[src/rtl/rv32im_pc_seq_pkg.sv]
// rv32im_pc_seq shared types: widths, fetch constants, sequencer states.
// Optional misaligned-target trap is enabled by API_PC_MISALIGN_TRAP_EN.
package rv32im_pc_seq_pkg;

  localparam int API_ADDR_WIDTH    = 32;
  localparam int API_DATA_WIDTH    = 32;
  localparam int PCSEQ_STATE_WIDTH = 3;

  typedef logic [API_ADDR_WIDTH-1:0] addr_t;
  typedef logic [API_DATA_WIDTH-1:0] data_t;

  localparam data_t API_NOP_INSTR = 32'h0000_0013;
  localparam addr_t API_PC_STEP   = 32'd4;

  typedef enum logic [PCSEQ_STATE_WIDTH-1:0] {
    PCSEQ_IDLE = 3'd0,
    PCSEQ_REQ  = 3'd1,
    PCSEQ_WAIT = 3'd2,
    PCSEQ_HOLD = 3'd3,
    PCSEQ_TRAP = 3'd4
  } pcseq_state_e;

  typedef struct packed {
    data_t instr;
    addr_t pc;
  } id_bundle_t;

  function automatic addr_t word_align(addr_t a);
    return a & ~addr_t'(3);
  endfunction

endpackage

[src/rtl/rv32im_pc_seq_if.sv]
// Fetch bus and decode handshake between the PC sequencer and its peers.
// master = sequencer side, slave = memory/decode side.
interface rv32im_pc_seq_if;
  import rv32im_pc_seq_pkg::*;

  logic  if_req_o;
  addr_t if_addr_o;
  logic  if_gnt_i;
  logic  if_rvalid_i;
  data_t if_rdata_i;

  logic  id_valid_o;
  logic  id_ready_i;
  data_t id_instr_o;
  addr_t id_pc_o;

  modport master (
    output if_req_o,
    output if_addr_o,
    input  if_gnt_i,
    input  if_rvalid_i,
    input  if_rdata_i,
    output id_valid_o,
    input  id_ready_i,
    output id_instr_o,
    output id_pc_o
  );

  modport slave (
    input  if_req_o,
    input  if_addr_o,
    output if_gnt_i,
    output if_rvalid_i,
    output if_rdata_i,
    input  id_valid_o,
    output id_ready_i,
    input  id_instr_o,
    input  id_pc_o
  );

endinterface

[src/rtl/rv32im_pc_seq.sv]
// PC sequencer: single-outstanding fetch, decode hold, branch redirect.
// Define API_PC_MISALIGN_TRAP_EN to trap on misaligned redirect targets.
module rv32im_pc_seq
  import rv32im_pc_seq_pkg::*;
#(
  parameter addr_t RESET_PC = 32'h0000_0000
) (
  input  logic            clk_i,
  input  logic            rst_ni,
  rv32im_pc_seq_if.master bus,
  input  logic            br_redirect_i,
  input  addr_t           br_target_i,
  output logic            exc_misalign_o,
  output addr_t           exc_addr_o
);

  pcseq_state_e state_q, state_d;
  addr_t        pc_q, pc_d;
  addr_t        addr_q, addr_d;
  logic         kill_q, kill_d;
  id_bundle_t   id_q, id_d;

  logic  redir;
  logic  trap_go;
  addr_t tgt;

  assign redir = br_redirect_i && (state_q != PCSEQ_TRAP);

`ifdef API_PC_MISALIGN_TRAP_EN
  assign tgt     = br_target_i;
  assign trap_go = redir && (br_target_i[1:0] != 2'b00);
`else
  assign tgt     = word_align(br_target_i);
  assign trap_go = 1'b0;
`endif

  always_comb begin
    state_d = state_q;
    pc_d    = pc_q;
    addr_d  = addr_q;
    kill_d  = kill_q;
    id_d    = id_q;

    unique case (state_q)
      PCSEQ_IDLE: state_d = PCSEQ_REQ;
      PCSEQ_REQ: begin
        if (bus.if_gnt_i) state_d = PCSEQ_WAIT;
      end
      PCSEQ_WAIT: begin
        if (bus.if_rvalid_i) begin
          if (kill_q || redir) begin
            state_d = PCSEQ_REQ;
            kill_d  = 1'b0;
          end else begin
            state_d  = PCSEQ_HOLD;
            id_d     = '{instr: bus.if_rdata_i, pc: addr_q};
            pc_d     = addr_q + API_PC_STEP;
          end
        end
      end
      PCSEQ_HOLD: begin
        if (bus.id_ready_i) state_d = PCSEQ_REQ;
      end
      PCSEQ_TRAP: state_d = PCSEQ_TRAP;
      default:    state_d = PCSEQ_IDLE;
    endcase

    // A request already on the bus must complete; its data is killed.
    if (redir) begin
      pc_d = tgt;
      if (state_q == PCSEQ_REQ) begin
        kill_d = 1'b1;
      end else if (state_q == PCSEQ_WAIT) begin
        if (!bus.if_rvalid_i) kill_d = 1'b1;
      end else begin
        state_d = PCSEQ_REQ;
      end
    end

    if (trap_go) state_d = PCSEQ_TRAP;

    if (state_d == PCSEQ_REQ && state_q != PCSEQ_REQ) begin
      addr_d = pc_d;
    end
  end

  always_ff @(posedge clk_i) begin
    if (!rst_ni) begin
      state_q <= PCSEQ_IDLE;
      pc_q    <= RESET_PC;
      addr_q  <= RESET_PC;
      kill_q  <= 1'b0;
      id_q    <= '{instr: API_NOP_INSTR, pc: '0};
    end else begin
      state_q <= state_d;
      pc_q    <= pc_d;
      addr_q  <= addr_d;
      kill_q  <= kill_d;
      id_q    <= id_d;
    end
  end

  assign bus.if_req_o   = (state_q == PCSEQ_REQ);
  assign bus.if_addr_o  = addr_q;
  assign bus.id_valid_o = (state_q == PCSEQ_HOLD) && !br_redirect_i;
  assign bus.id_instr_o = id_q.instr;
  assign bus.id_pc_o    = id_q.pc;

`ifdef API_PC_MISALIGN_TRAP_EN
  logic  exc_q, exc_d;
  addr_t exc_addr_q, exc_addr_d;

  always_comb begin
    exc_d      = exc_q | trap_go;
    exc_addr_d = trap_go ? br_target_i : exc_addr_q;
  end

  always_ff @(posedge clk_i) begin
    if (!rst_ni) begin
      exc_q      <= 1'b0;
      exc_addr_q <= '0;
    end else begin
      exc_q      <= exc_d;
      exc_addr_q <= exc_addr_d;
    end
  end

  assign exc_misalign_o = exc_q;
  assign exc_addr_o     = exc_addr_q;
`else
  assign exc_misalign_o = 1'b0;
  assign exc_addr_o     = '0;
`endif

endmodule

[src/flat_wrapper.sv]
// flat-port wrapper written by rule: the top's interface ports become plain ports
module rv32im_pc_seq_flat import rv32im_pc_seq_pkg::*;
#(
  parameter addr_t RESET_PC = 32'h0000_0000
)
  (clk_i, rst_ni, br_redirect_i, br_target_i, exc_misalign_o, exc_addr_o, bus_if_req_o, bus_if_addr_o, bus_if_gnt_i, bus_if_rvalid_i, bus_if_rdata_i, bus_id_valid_o, bus_id_ready_i, bus_id_instr_o, bus_id_pc_o);
  rv32im_pc_seq_if bus_i ();
  input  logic clk_i;
  input  logic rst_ni;
  input  logic br_redirect_i;
  input  addr_t br_target_i;
  output logic exc_misalign_o;
  output addr_t exc_addr_o;
  output wire logic [$bits(bus_i.if_req_o)-1:0] bus_if_req_o;
  output wire logic [$bits(bus_i.if_addr_o)-1:0] bus_if_addr_o;
  input wire logic [$bits(bus_i.if_gnt_i)-1:0] bus_if_gnt_i;
  input wire logic [$bits(bus_i.if_rvalid_i)-1:0] bus_if_rvalid_i;
  input wire logic [$bits(bus_i.if_rdata_i)-1:0] bus_if_rdata_i;
  output wire logic [$bits(bus_i.id_valid_o)-1:0] bus_id_valid_o;
  input wire logic [$bits(bus_i.id_ready_i)-1:0] bus_id_ready_i;
  output wire logic [$bits(bus_i.id_instr_o)-1:0] bus_id_instr_o;
  output wire logic [$bits(bus_i.id_pc_o)-1:0] bus_id_pc_o;
  assign bus_if_req_o = bus_i.if_req_o;
  assign bus_if_addr_o = bus_i.if_addr_o;
  assign bus_i.if_gnt_i = bus_if_gnt_i;
  assign bus_i.if_rvalid_i = bus_if_rvalid_i;
  assign bus_i.if_rdata_i = bus_if_rdata_i;
  assign bus_id_valid_o = bus_i.id_valid_o;
  assign bus_i.id_ready_i = bus_id_ready_i;
  assign bus_id_instr_o = bus_i.id_instr_o;
  assign bus_id_pc_o = bus_i.id_pc_o;
  rv32im_pc_seq #(.RESET_PC(RESET_PC)) u_core (.clk_i(clk_i), .rst_ni(rst_ni), .bus(bus_i), .br_redirect_i(br_redirect_i), .br_target_i(br_target_i), .exc_misalign_o(exc_misalign_o), .exc_addr_o(exc_addr_o));
endmodule
[config.mk]
export PLATFORM = asap7
export DESIGN_NAME = rv32im_pc_seq_flat
export DESIGN_NICKNAME = d
export VERILOG_FILES = /design/src/rtl/rv32im_pc_seq_pkg.sv /design/src/rtl/rv32im_pc_seq_if.sv /design/src/rtl/rv32im_pc_seq.sv /design/src/flat_wrapper.sv
export SDC_FILE = /design/constraint.sdc
export NUM_CORES = 1
export LEC_CHECK = 0
export ABC_CLOCK_PERIOD_IN_PS = 290
export BUFFER_PORTS_ARGS = -buffer_cell BUFx2_ASAP7_75t_R
export CELL_PAD_IN_SITES_DETAIL_PLACEMENT = 1
export CELL_PAD_IN_SITES_GLOBAL_PLACEMENT = 1
export CORE_MARGIN = 3
export CORE_UTILIZATION = 41
export CORNER = BC
export CTS_CLUSTER_SIZE = 24
export DETAILED_ROUTE_END_ITERATION = 16
export PLACE_DENSITY = 0.93
export SKIP_LAST_GASP = 1
export SLEW_MARGIN = 15
export SYNTH_ARGS = -nofsm -noshare
export SYNTH_HDL_FRONTEND = slang
export SYNTH_SLANG_ARGS = --single-unit
[constraint.sdc]
# times in ps, capacitances in fF
create_clock -name clk_i -period 290 [get_ports clk_i]
set_input_delay 29 -clock clk_i [delete_from_list [all_inputs] [get_ports clk_i]]
set_output_delay 29 -clock clk_i [all_outputs]
set_load 5 [all_outputs]
# Yosys cells after proc, flatten, opt, wreduce, memory -nomap -nowiden
# Index checks and enable logic that the tools add are counted.
# word_totals
reg_bits	132
# op_classes
add_sub_neg	1
n_eq_ne	7
mux	19
n_bitwise	1
reduce_logical	7
# ops
op	n
32-bit 2-to-1 mux	4
32-bit by 3-bit adder with 32-bit output, second input constant	1
3-bit 2-to-1 mux	6
3-bit one-hot mux with 5 select lines	1
1-bit 2-to-1 mux	7
3-bit by 1-bit equality test with 1-bit output, second input constant	2
3-bit by 2-bit equality test with 1-bit output, second input constant	2
3-bit equality test, second input constant	1
1-bit logical AND	3
3-bit zero test	1
3-bit by 1-bit inequality test with 1-bit output, second input constant	1
3-bit inequality test, second input constant	1
3-bit AND reduction	1
2-bit 2-to-1 mux	1
1-bit zero test	1
1-bit logical OR	1
1-bit NOT	1

# Depth between registers and ports, before layout
# Gate-level depths: netlist of run 1.
# logic_depth
word_depth	11
depth_mapped	10

# Worst setup path after synthesis of run 1
# No wires, ideal clock.
# synth_path
path_kind	register to register
from	register u_core.addr_q[6] (netlist: u_core.bus.if_addr_o[6])
to	register u_core.addr_q[29] (netlist: u_core.bus.if_addr_o[29])
setup_time_ps	15.1
arrival_time_ps	238.2
required_ps	274.9
path_slack_ps	36.7
stages_incl_launch_ff	8
n_path_buf	1
period_less_slack_ps	253.3
cell_sequence	DFFHQNx1 OR5x2 OR4x1 BUFx6f NOR3x1 AND5x1 OA211x2 OA21x2
# synth_via
elab_chain_cells	5
# synth_rtl
element	line_no	rtl
from (decl)	rv32im_pc_seq.sv:19	addr_t addr_q, addr_d;
from (signal assigned)	rv32im_pc_seq.sv:97	addr_q <= addr_d;
32-bit by 3-bit adder with 32-bit output	rv32im_pc_seq.sv:57	pc_d = addr_q + API_PC_STEP;
32-bit 2-to-1 mux	rv32im_pc_seq.sv:51	if (kill_q || redir) begin
32-bit 2-to-1 mux	rv32im_pc_seq.sv:50	if (bus.if_rvalid_i) begin
32-bit 2-to-1 mux	rv32im_pc_seq.sv:44	unique case (state_q)
32-bit 2-to-1 mux	rv32im_pc_seq.sv:69	if (redir) begin
# No other way between the ends.
# A chain may end at the register's enable or synchronous reset.

# Worst setup path after layout of run 1
# layout_path
from	register u_core.addr_q[4] (netlist: u_core.bus.if_addr_o[4])
to	register u_core.addr_q[29] (netlist: u_core.bus.if_addr_o[29])
# The elaborated chain is that of the path after synthesis.

==> results of run 1 <==
-- power breakdown --
part / leakage, nW / switching (mW) / internal, mW
logic: 48.9 / 0.223 / 0.167
clock network: 5.46 / 0.288 / 0.537
registers: 21.4 / 0.0388 / 0.744
-- kinds of logic after synthesis --
| group | after synthesis |
|---|---|
| simple gates | 223 |
| flops | 132 |
| compound gates | 205 |
| buf+inv | 218 |
| other cells | 1 |
| xor+xnor | 11 |
-- routing by layer --
layer | part of all wire | wire [um]
M4 | 0.15 | 462
M5 | 0.044 | 135
M7 | 0 | 0
M6 | 0 | 0
M2 | 0.36 | 1100
M3 | 0.44 | 1360
-- worst register-to-register path, stage by stage (launching register included) --
cell and delay, ps:
DFFHQNx1 45, OR5x2 50, OR4x1 33, BUFx3 23, NOR3x1 35, AND5x1 39
OA211x2 20, OA21x2 16
-- registers in the layout (all words and copies together) (netlist names) --
register               cells
u_core.kill_q              1
u_core.pc_q               32
u_core.bus.id_instr_o     32
u_core.state_q             3
u_core.bus.id_pc_o        32
u_core.bus.if_addr_o      32
-- worst max path at each step --
stage,slack (ps),end,startpoint
floorplan,37,u_core.bus.if_addr_o[29],u_core.bus.if_addr_o[6]
global placement,21,u_core.pc_q[26],u_core.bus.if_addr_o[4]
detailed placement,17,u_core.pc_q[26],u_core.bus.if_addr_o[4]
CTS,22,u_core.bus.if_addr_o[29],u_core.bus.if_addr_o[4]
global route,14,u_core.bus.if_addr_o[29],u_core.bus.if_addr_o[4]
finish,21,u_core.bus.if_addr_o[29],u_core.bus.if_addr_o[4]
-- final cells by class --
type                    instances  area (sq um)  share of cell area
inverters                     121          5.31              0.0449
tie cells                      33          1.44              0.0122
flip-flops and latches        132          38.5               0.325
clock buffers                  28          5.60              0.0473
repair buffers                234          17.7               0.150
multi-input cells             439          46.2               0.391
clock inverters                 3         0.248             0.00210
well taps                     112          3.27              0.0276
-- cell usage after synthesis (all sizes together) (12+ instances only) --
cell type / number
AND3: 13
OR3: 87
BUF: 97
AND2: 29
AOI21: 14
OA211: 88
NOR2: 15
NAND2: 32
DFFHQN: 132
INV: 121
OA21: 33
AO21: 29
OAI21: 12
OR4: 18
-- metrics by stage --
step                      instance area, sq um  power [mW]  setup WS, ps
after floorplan                           98.6        1.10          36.7
after detailed placement                   109        1.18          17.5
final                                      118        2.00          21.2
after global routing                       118        2.04          14.3
after global placement                     109        1.17          20.8
after CTS                                  117        2.00          21.6
==> flow_metrics.env, run 1 <==
export IMPL_yosysTopAreaCell="DFFHQNx1"
export IMPL_critical_path_depth=7
export IMPL_finalNonFillerCells=1102
export IMPL_synth_top_area_frac=0.396
export IMPL_cp_end_kind="flip-flop"
export IMPL_hold_start="bus_if_rdata_i[27]"
export IMPL_finalCritPeriodShare=0.927
export IMPL_cts_hold_buf=30
export IMPL_clock_sinks=132
export IMPL_overflow=0
export IMPL_die_w_um=21.4
export IMPL_hold_viol_final=0
export IMPL_wl_per_cell_um=2.78
export IMPL_area_growth_pct=21.7
export IMPL_tritoncts="built"
export IMPL_cts_resized=0
export IMPL_use_m4=0.0534
export IMPL_critPathArrivalTime_ps=322
export IMPL_dp_cells=1025
export IMPL_setup_violations=0
export IMPL_yosys_area_share_simple=0.211
export IMPL_fin_worst_skew_ps=4.22
export IMPL_n_fill_cell=1612
export IMPL_r2r_end="u_core.bus.if_addr_o[29]"
export IMPL_gp_congestion=0.526
export IMPL_status="finished clean"
export IMPL_cp_max_fo=10
export IMPL_m3_usage=0.142
export IMPL_rsz0062_at_grt="false"
export IMPL_most_common_layout_cells="BUFx2, DFFHQNx1, INVx1"
export IMPL_period_needed_ps=269
export IMPL_synth_cells=790
export IMPL_postCtsSetupBuffers=0
export IMPL_route_antenna_remaining_nets=0
export IMPL_whs_endpoint="u_core.bus.id_instr_o[27]"
export IMPL_syn_cell_area_sq_um=97.2
export IMPL_cp_start_kind="flip-flop"
export IMPL_cpLargestDelayFamily="simple AND/OR/NAND/NOR gates"
export IMPL_synth_cell_types=39
export IMPL_drive_above_1_share=0.452
export IMPL_htreeDepth=4
export IMPL_coreArea_sq_um=232
export IMPL_rows=56
export IMPL_firstDrtPassIters=4
export IMPL_setup_tns_ps=0
export IMPL_synth_xor_area_frac=0.0181
export IMPL_m2_usage=0.156
export IMPL_synth_avg_cell_area_sq_um=0.123
export IMPL_synth_warnings=1
export IMPL_synth_comb_area_leader="compound AO/OA/AOI/OAI gates"
export IMPL_hold_ws_ps=1.66
export IMPL_dieArea_sq_um=458
export IMPL_wl_um=3070
export IMPL_vias=7969
export IMPL_grt_pass1_wl_um=4400
export IMPL_synthAdderAreaFrac=0
export IMPL_die_y_um=21.4
export IMPL_r2r_cells=7
export IMPL_post_route_util=0.510
export IMPL_cts_clk_slew_worst_paths_ps=12
export IMPL_grtUsageTotal=0.0766
export IMPL_viasPerCell=7.23
export IMPL_reg2reg_slack_ps=21
export IMPL_route_detailed_drc=0
export IMPL_synthFlopType="DFFHQNx1"
export IMPL_cts_root_buf="BUFx4"
export IMPL_grt_busiest_layer="M2"
export IMPL_pin_count=201
export IMPL_numCtsBuffers=17
export IMPL_tightest_slew_ps=187
export IMPL_diodes=0
export IMPL_maxSlewViolCount=0
export IMPL_async_flop_share=0
export IMPL_min_path_cells=3
export IMPL_ir_drop_v=0.00502
export IMPL_crit_path_top_delay_cell="OR5x2"
export IMPL_grt_pass1_vias=7492
export IMPL_hp_class="in -> reg"
export IMPL_synth_area_top_cells="DFFHQNx1, OA211x2, OR3x1, BUFx2, INVx1"
export IMPL_mostFrequentLayoutCell="BUFx2"
export IMPL_start_util=0.419
export IMPL_fmax_mhz=3720
export IMPL_path_class="reg -> reg"
export IMPL_drt_iter0_markers=145
export IMPL_grt_max_degree=81
export IMPL_cp_cell_sequence="OR5x2 > OR4x1 > BUFx3 > NOR3x1 > AND5x1 > OA211x2 > OA21x2"
export IMPL_rr_startpoint="u_core.bus.if_addr_o[4]"
export IMPL_cap_viol_max_count=0
export IMPL_relSlewSlack=0.414
export IMPL_ys_ff_latch=132
export IMPL_synth_seq_area_share=0.396
export IMPL_critical_path_required_ps=343
export IMPL_critPathBufInv=1
export IMPL_nets=1048
export IMPL_power_density_mw_per_mm2=16900
export IMPL_leakagePower_nw=75.7
export IMPL_io_buffer_count=165
export IMPL_clock_path_buffers=2
export IMPL_dp_hpwl_um=2220
export IMPL_synth_compound_area_frac=0.245
export IMPL_cp_slowest_stage_delay_ps=50
export IMPL_clk_latency_ps=62
Power figures use the tool's default switching activity.
==> run 2: changes to the inputs <==
--- a/config.mk
+++ b/config.mk
@@ -5,16 +5,17 @@
 export SDC_FILE = /design/constraint.sdc
 export NUM_CORES = 1
 export LEC_CHECK = 0
+export ABC_AREA = 1
 export ABC_CLOCK_PERIOD_IN_PS = 290
-export BUFFER_PORTS_ARGS = -buffer_cell BUFx2_ASAP7_75t_R
+export BUFFER_PORTS_ARGS = -buffer_cell BUFx4_ASAP7_75t_R
 export CELL_PAD_IN_SITES_DETAIL_PLACEMENT = 1
 export CELL_PAD_IN_SITES_GLOBAL_PLACEMENT = 1
 export CORE_MARGIN = 3
-export CORE_UTILIZATION = 41
+export CORE_UTILIZATION = 42
 export CORNER = BC
 export CTS_CLUSTER_SIZE = 24
 export DETAILED_ROUTE_END_ITERATION = 16
-export PLACE_DENSITY = 0.93
+export PLACE_DENSITY = 0.95
 export SKIP_LAST_GASP = 1
 export SLEW_MARGIN = 15
 export SYNTH_ARGS = -nofsm -noshare
==> flow_metrics.env, run 2 <==
export IMPL_min_path_cells=4
export IMPL_io_buffer_count=165
export IMPL_hold_viol_final=0
export IMPL_hold_ws_ps=1.82
export IMPL_clock_path_buffers=2
export IMPL_cp_cell_sequence="AND2x4 > AOI21x1 > INVx2 > AO21x1 > OAI21x1 > NOR2x2 > BUFx6f > AO21x1 > AOI21x1"
export IMPL_grt_max_degree=51
export IMPL_synth_cells=814
export IMPL_p_int_mw=1.49
export IMPL_rows=56
export IMPL_relSlewSlack=0.645
export IMPL_htreeDepth=4
export IMPL_synth_cell_types=36
export IMPL_rr_startpoint="u_core.state_q[1]"
export IMPL_start_util=0.429
export IMPL_coreArea_sq_um=233
export IMPL_setup_tns_ps=0
export IMPL_diodes=0
export IMPL_firstDrtPassIters=4
export IMPL_synth_common_cells="DFFHQNx1, INVx1, OA21x2, NOR2x1, BUFx2"
export IMPL_power_density_mw_per_mm2=16600
export IMPL_switchingPower_mw=0.620
export IMPL_maxSlewViolCount=0
export IMPL_grt_pass1_vias=7473
export IMPL_r2r_cells=9
export IMPL_status="finished clean"
export IMPL_die_y_um=21.4
export IMPL_die_w_um=21.4
export IMPL_gp_congestion=0.531
export IMPL_cap_viol_max_count=0
export IMPL_crit_start="u_core.state_q[1]"
export IMPL_tightest_slew_ps=114
export IMPL_ys_ff_latch=132
export IMPL_dp_hpwl_um=2230
export IMPL_clock_sinks=132
export IMPL_wl_um=3000
export IMPL_nets=1097
export IMPL_setup_violations=0
export IMPL_yosysMostFrequentCell="DFFHQNx1"
export IMPL_synth_seq_area_share=0.386
export IMPL_rsz0062_at_grt="false"
export IMPL_leakagePower_nw=81.0
export IMPL_hold_start="br_target_i[18]"
export IMPL_crit_path_top_delay_cell="DFFHQNx1"
export IMPL_grt_pass1_wl_um=4410
export IMPL_wl_per_cell_um=2.60
export IMPL_drt_iter0_markers=108
export IMPL_critPathArrivalTime_ps=325
export IMPL_cp_max_fo=40
export IMPL_path_class="reg -> reg"
export IMPL_cp_start_kind="flip-flop"
export IMPL_synthFlopType="DFFHQNx1"
export IMPL_clk_latency_ps=64
export IMPL_cts_root_buf="BUFx4"
export IMPL_most_common_layout_cells="BUFx4, DFFHQNx1, INVx1"
export IMPL_synth_avg_cell_area_sq_um=0.123
export IMPL_ir_drop_v=0.00596
export IMPL_seq_power_share=0.374
export IMPL_cts_clk_slew_worst_paths_ps=13
export IMPL_period_needed_ps=275
export IMPL_cp_slowest_stage_delay_ps=51
export IMPL_viasPerCell=6.74
export IMPL_tritoncts="built"
export IMPL_synth_area_top_cells="DFFHQNx1, OA21x2, NOR2x1, INVx1, AOI21x1"
export IMPL_share_comb_of_total_power=0.218
export IMPL_fin_worst_skew_ps=6.05
export IMPL_async_flop_share=0
export IMPL_grtUsageTotal=0.0773
export IMPL_area_growth_pct=27.7
export IMPL_fmax_mhz=3640
export IMPL_overflow=0
export IMPL_yosysTopAreaCell="DFFHQNx1"
export IMPL_numCtsBuffers=17
export IMPL_drive_above_1_share=0.429
export IMPL_vias=7759
export IMPL_hp_class="in -> reg"
export IMPL_cts_resized=0
export IMPL_route_detailed_drc=0
export IMPL_finalCritPeriodShare=0.947
export IMPL_pwr_share_clk=0.407
export IMPL_syn_cell_area_sq_um=99.8
export IMPL_mostFrequentLayoutCell="BUFx4"
export IMPL_critical_path_required_ps=341
export IMPL_synth_warnings=1
export IMPL_cp_end_kind="flip-flop"
export IMPL_swShare=0.293
export IMPL_dieArea_sq_um=459
export IMPL_route_antenna_remaining_nets=0
export IMPL_synth_top_area_frac=0.386
export IMPL_pin_count=201
## run 2: kinds of logic (layout without fill, tap and decap cells)
family / count (synthesis) / count (layout) / share of synthesized area
compound gates: 253 / 253 / 0.281
simple gates: 211 / 211 / 0.203
buf+inv: 211 / 405 / 0.120
flops: 132 / 132 / 0.386
xor+xnor: 6 / 6 / 0.00964
other cells: 1 / 33 / 0.000438
## run 2: metal layers
| metal | global-route usage | routed length (um) |
|---|---|---|
| M6 | 0 | 0 |
| M5 | 0.0256 | 134 |
| M3 | 0.146 | 1360 |
| M2 | 0.163 | 1140 |
| M4 | 0.0445 | 356 |
| M7 | 0 | 0 |
## run 2: final timing paths
kind                            slack, ps                       end
worst max-delay path                   15   u_core.bus.if_addr_o[1]
worst max register to register         15   u_core.bus.if_addr_o[1]
worst min-delay path                    2  u_core.bus.if_addr_o[18]
worst min register to register         36   u_core.bus.if_addr_o[0]
## run 2: cell type report
cell class | instances | area [sq um]
fill | 1647 | 105
multi-input combinational | 470 | 49.4
sequential | 132 | 38.5
timing repair buffer | 238 | 22.7
inverter | 135 | 6.02
clock buffer | 26 | 5.57
tap | 112 | 3.27
tie | 33 | 1.44
clock inverter | 6 | 0.554
## run 2: timing repair
action	CTS	global route
endpoints found under the hold margin	64	6
setup buffers	0	2
endpoints found under the setup margin	0	12
hold buffers	50	5
## run 2: power groups by stage
stage	combinational [mW]	sequential (mW)	clock (mW)
floorplan	0.337	0.807	0
global placement	0.438	0.811	0
detailed placement	0.442	0.812	0
CTS	0.460	0.792	0.865
global route	0.482	0.794	0.890
finish	0.462	0.791	0.861
## run 2: worst max-delay path, delay by kind of cell, from the launching register on
family / cells / cell delay, ps
compound gates: 5 / 105
flops: 1 / 51
buf+inv: 2 / 36
simple gates: 2 / 35
## run 2: stage by stage
step / std cells / instance area, sq um / setup WS (ps) / util / power, mW
3_5_place_dp: 1063 / 117 / 25.5 / 0.504 / 1.25
4_1_cts: 1145 / 127 / 22.8 / 0.546 / 2.12
2_1_floorplan: 846 / 101 / 69.7 / - / 1.14
5_1_grt: 1152 / 127 / 6.20 / 0.548 / 2.17
6_report: 1152 / 127 / 15.4 / 0.548 / 2.11
3_3_place_gp: 1063 / 117 / 27.6 / 0.504 / 1.25
==> run 3: changes to the inputs <==
--- a/config.mk
+++ b/config.mk
@@ -6,16 +6,16 @@
 export NUM_CORES = 1
 export LEC_CHECK = 0
 export ABC_AREA = 1
-export ABC_CLOCK_PERIOD_IN_PS = 290
+export ABC_CLOCK_PERIOD_IN_PS = 220
 export BUFFER_PORTS_ARGS = -buffer_cell BUFx4_ASAP7_75t_R
 export CELL_PAD_IN_SITES_DETAIL_PLACEMENT = 1
 export CELL_PAD_IN_SITES_GLOBAL_PLACEMENT = 1
 export CORE_MARGIN = 3
-export CORE_UTILIZATION = 42
+export CORE_UTILIZATION = 38
 export CORNER = BC
 export CTS_CLUSTER_SIZE = 24
 export DETAILED_ROUTE_END_ITERATION = 16
-export PLACE_DENSITY = 0.95
+export PLACE_DENSITY = 0.91
 export SKIP_LAST_GASP = 1
 export SLEW_MARGIN = 15
 export SYNTH_ARGS = -nofsm -noshare
==> constraint.sdc (replaced) <==
# times in ps, capacitances in fF
create_clock -name clk_i -period 220 [get_ports clk_i]
set_input_delay 22 -clock clk_i [delete_from_list [all_inputs] [get_ports clk_i]]
set_output_delay 22 -clock clk_i [all_outputs]
set_load 5 [all_outputs]
==> flow_metrics.env, run 3 (same netlist as run 2, synthesis figures left out) <==
export IMPL_finalInstanceArea_sq_um=137
export IMPL_dp_cells=1112
export IMPL_mostFrequentLayoutCell="BUFx4"
export IMPL_timing_final_ws_setup_ps=-5.61
export IMPL_tritoncts="built"
export IMPL_grtUsageTotal=0.0749
export IMPL_diodes=0
export IMPL_cts_clk_slew_worst_paths_ps=13
export IMPL_period_needed_ps=226
export IMPL_clock_sinks=132
export IMPL_rsz0062_at_grt="true"
export IMPL_grt_pass1_wl_um=4570
export IMPL_firstDrtPassIters=4
export IMPL_clock_path_buffers=2
export IMPL_vias=8089
export IMPL_grt_pass1_vias=7736
export IMPL_die_w_um=22.2
export IMPL_crit_path_top_delay_cell="DFFHQNx1"
export IMPL_seq_power_share=0.371
export IMPL_dp_hpwl_um=2310
export IMPL_most_common_layout_cells="BUFx4, DFFHQNx1, INVx1"
export IMPL_overflow=0
export IMPL_pwr_share_clk=0.375
export IMPL_finalCritPeriodShare=1.03
export IMPL_status="finished, violations left"
export IMPL_area_growth_pct=37.6
export IMPL_rows=59
export IMPL_wl_um=3170
export IMPL_critPathArrivalTime_ps=277
export IMPL_swShare=0.309
export IMPL_gp_congestion=0.544
export IMPL_cp_cell_sequence="BUFx3 > BUFx6f > NOR2x2 > NAND2x2 > AND3x1 > AOI21x1 > NOR2x2 > BUFx6f > BUFx3 > OAI21x1 > AOI21x1"
export IMPL_cts_root_buf="BUFx4"
export IMPL_ir_drop_v=0.00742
export IMPL_viasPerCell=6.47
export IMPL_cpLargestDelayFamily="buffers and inverters"
export IMPL_switchingPower_mw=0.864
export IMPL_clk_latency_ps=65
export IMPL_hold_viol_final=0
export IMPL_place_area_sq_um=122
export IMPL_path_class="reg -> reg"
export IMPL_cp_slowest_stage_delay_ps=39
export IMPL_critical_path_required_ps=271
export IMPL_numCtsBuffers=17
export IMPL_maxSlewViolCount=0
export IMPL_coreArea_sq_um=257
export IMPL_start_util=0.388
export IMPL_tightest_slew_ps=168
export IMPL_route_antenna_remaining_nets=0
export IMPL_p_total_mw=2.80
export IMPL_fmax_mhz=4430
export IMPL_n_fill_cell=1840
export IMPL_dieArea_sq_um=493
export IMPL_critPathBufInv=4
export IMPL_drt_iter0_markers=67
export IMPL_hold_ws_ps=1.65
export IMPL_htreeDepth=4
export IMPL_post_route_util=0.534
export IMPL_grt_max_degree=56
export IMPL_io_buffer_count=165
export IMPL_power_density_mw_per_mm2=20400
export IMPL_die_y_um=22.2
export IMPL_cp_end_kind="flip-flop"
export IMPL_wl_per_cell_um=2.54
export IMPL_failed_checks="negative setup slack"
export IMPL_finalNonFillerCells=1251
export IMPL_pin_count=201
export IMPL_cp_max_fo=8
export IMPL_p_int_mw=1.93
export IMPL_cp_start_kind="flip-flop"
export IMPL_route_detailed_drc=0
export IMPL_cap_viol_max_count=0
export IMPL_share_comb_of_total_power=0.254
export IMPL_hp_class="in -> reg"
export IMPL_fin_worst_skew_ps=6.34
export IMPL_relSlewSlack=0.475
export IMPL_setup_violations=12
export IMPL_drive_above_1_share=0.489
export IMPL_nets=1190
export IMPL_leakagePower_nw=91.5
[run 3: cell types whose count changed in the layout (fill, tap and decap cells not counted), sizes merged]
| cell | previous run | this run |
|---|---|---|
| CKINVDC | 0 | 1 |
| INV | 141 | 145 |
| BUF | 264 | 352 |
[run 3: final timing paths]
| kind | startpoint | end | slack [ps] | cells past startpoint |
|---|---|---|---|---|
| worst max-delay path | u_core.state_q[0] | u_core.bus.if_addr_o[20] | -6 | 11 |
| worst min-delay path | bus_if_rdata_i[30] | u_core.bus.id_instr_o[30] | 2 | 4 |
| worst max register to register | u_core.state_q[0] | u_core.bus.if_addr_o[20] | -6 | 11 |
| worst min register to register | u_core.bus.if_addr_o[1] | u_core.bus.if_addr_o[1] | 37 | 1 |
[run 3: worst register-to-register path: cells and delay by family, from the launching register on]
kind	cells	stage delay (ps)
buffers and inverters	4	75
DFF	1	39
AOI/OAI and AO/OA	3	36
and+or+nand+nor	4	62
[run 3: area by class of cell]
type	instances	area [sq um]	share of cell area
inverters	135	6.07	0.0441
clock inverters	11	1.25	0.00913
clock buffers	21	4.55	0.0331
repair buffers	331	31.9	0.232
tie cells	33	1.44	0.0105
flip-flops and latches	132	38.5	0.280
well taps	118	3.44	0.0250
multi-input cells	470	50.2	0.366
[run 3: through the flow]
stage	setup slack, ps	setup TNS (ps)
5_1_grt	-10.5	-218
6_report	-5.61	-43.4
2_1_floorplan	1.16	0
3_3_place_gp	-5.15	-9.22
4_1_cts	0.324	0
3_5_place_dp	-9.90	-63.9
[run 3: repair_timing]
action	in CTS	in global routing
resized for setup	3	31
setup buffers	5	15
setup endpoints to repair	28	59
pin swaps	3	18
cloned	0	0
endpoints found under the hold margin	84	18
hold buffers	70	17
[run 3: metal layers]
layer,global-route usage,vias up,wire (um)
M2,0.155,4406,1140
M5,0.0265,0,172
M3,0.147,428,1470
M1,-,3146,-
M7,0,-,0
M6,0,0,0
M4,0.0379,109,385
[run 3: power groups by stage]
stage | Combinational [mW] | Sequential [mW] | Clock [mW]
after floorplan | 0.445 | 1.06 | 0
after global placement | 0.629 | 1.06 | 0
after detailed placement | 0.637 | 1.06 | 0
after CTS | 0.671 | 1.04 | 1.06
after global routing | 0.742 | 1.04 | 1.09
final | 0.712 | 1.04 | 1.05
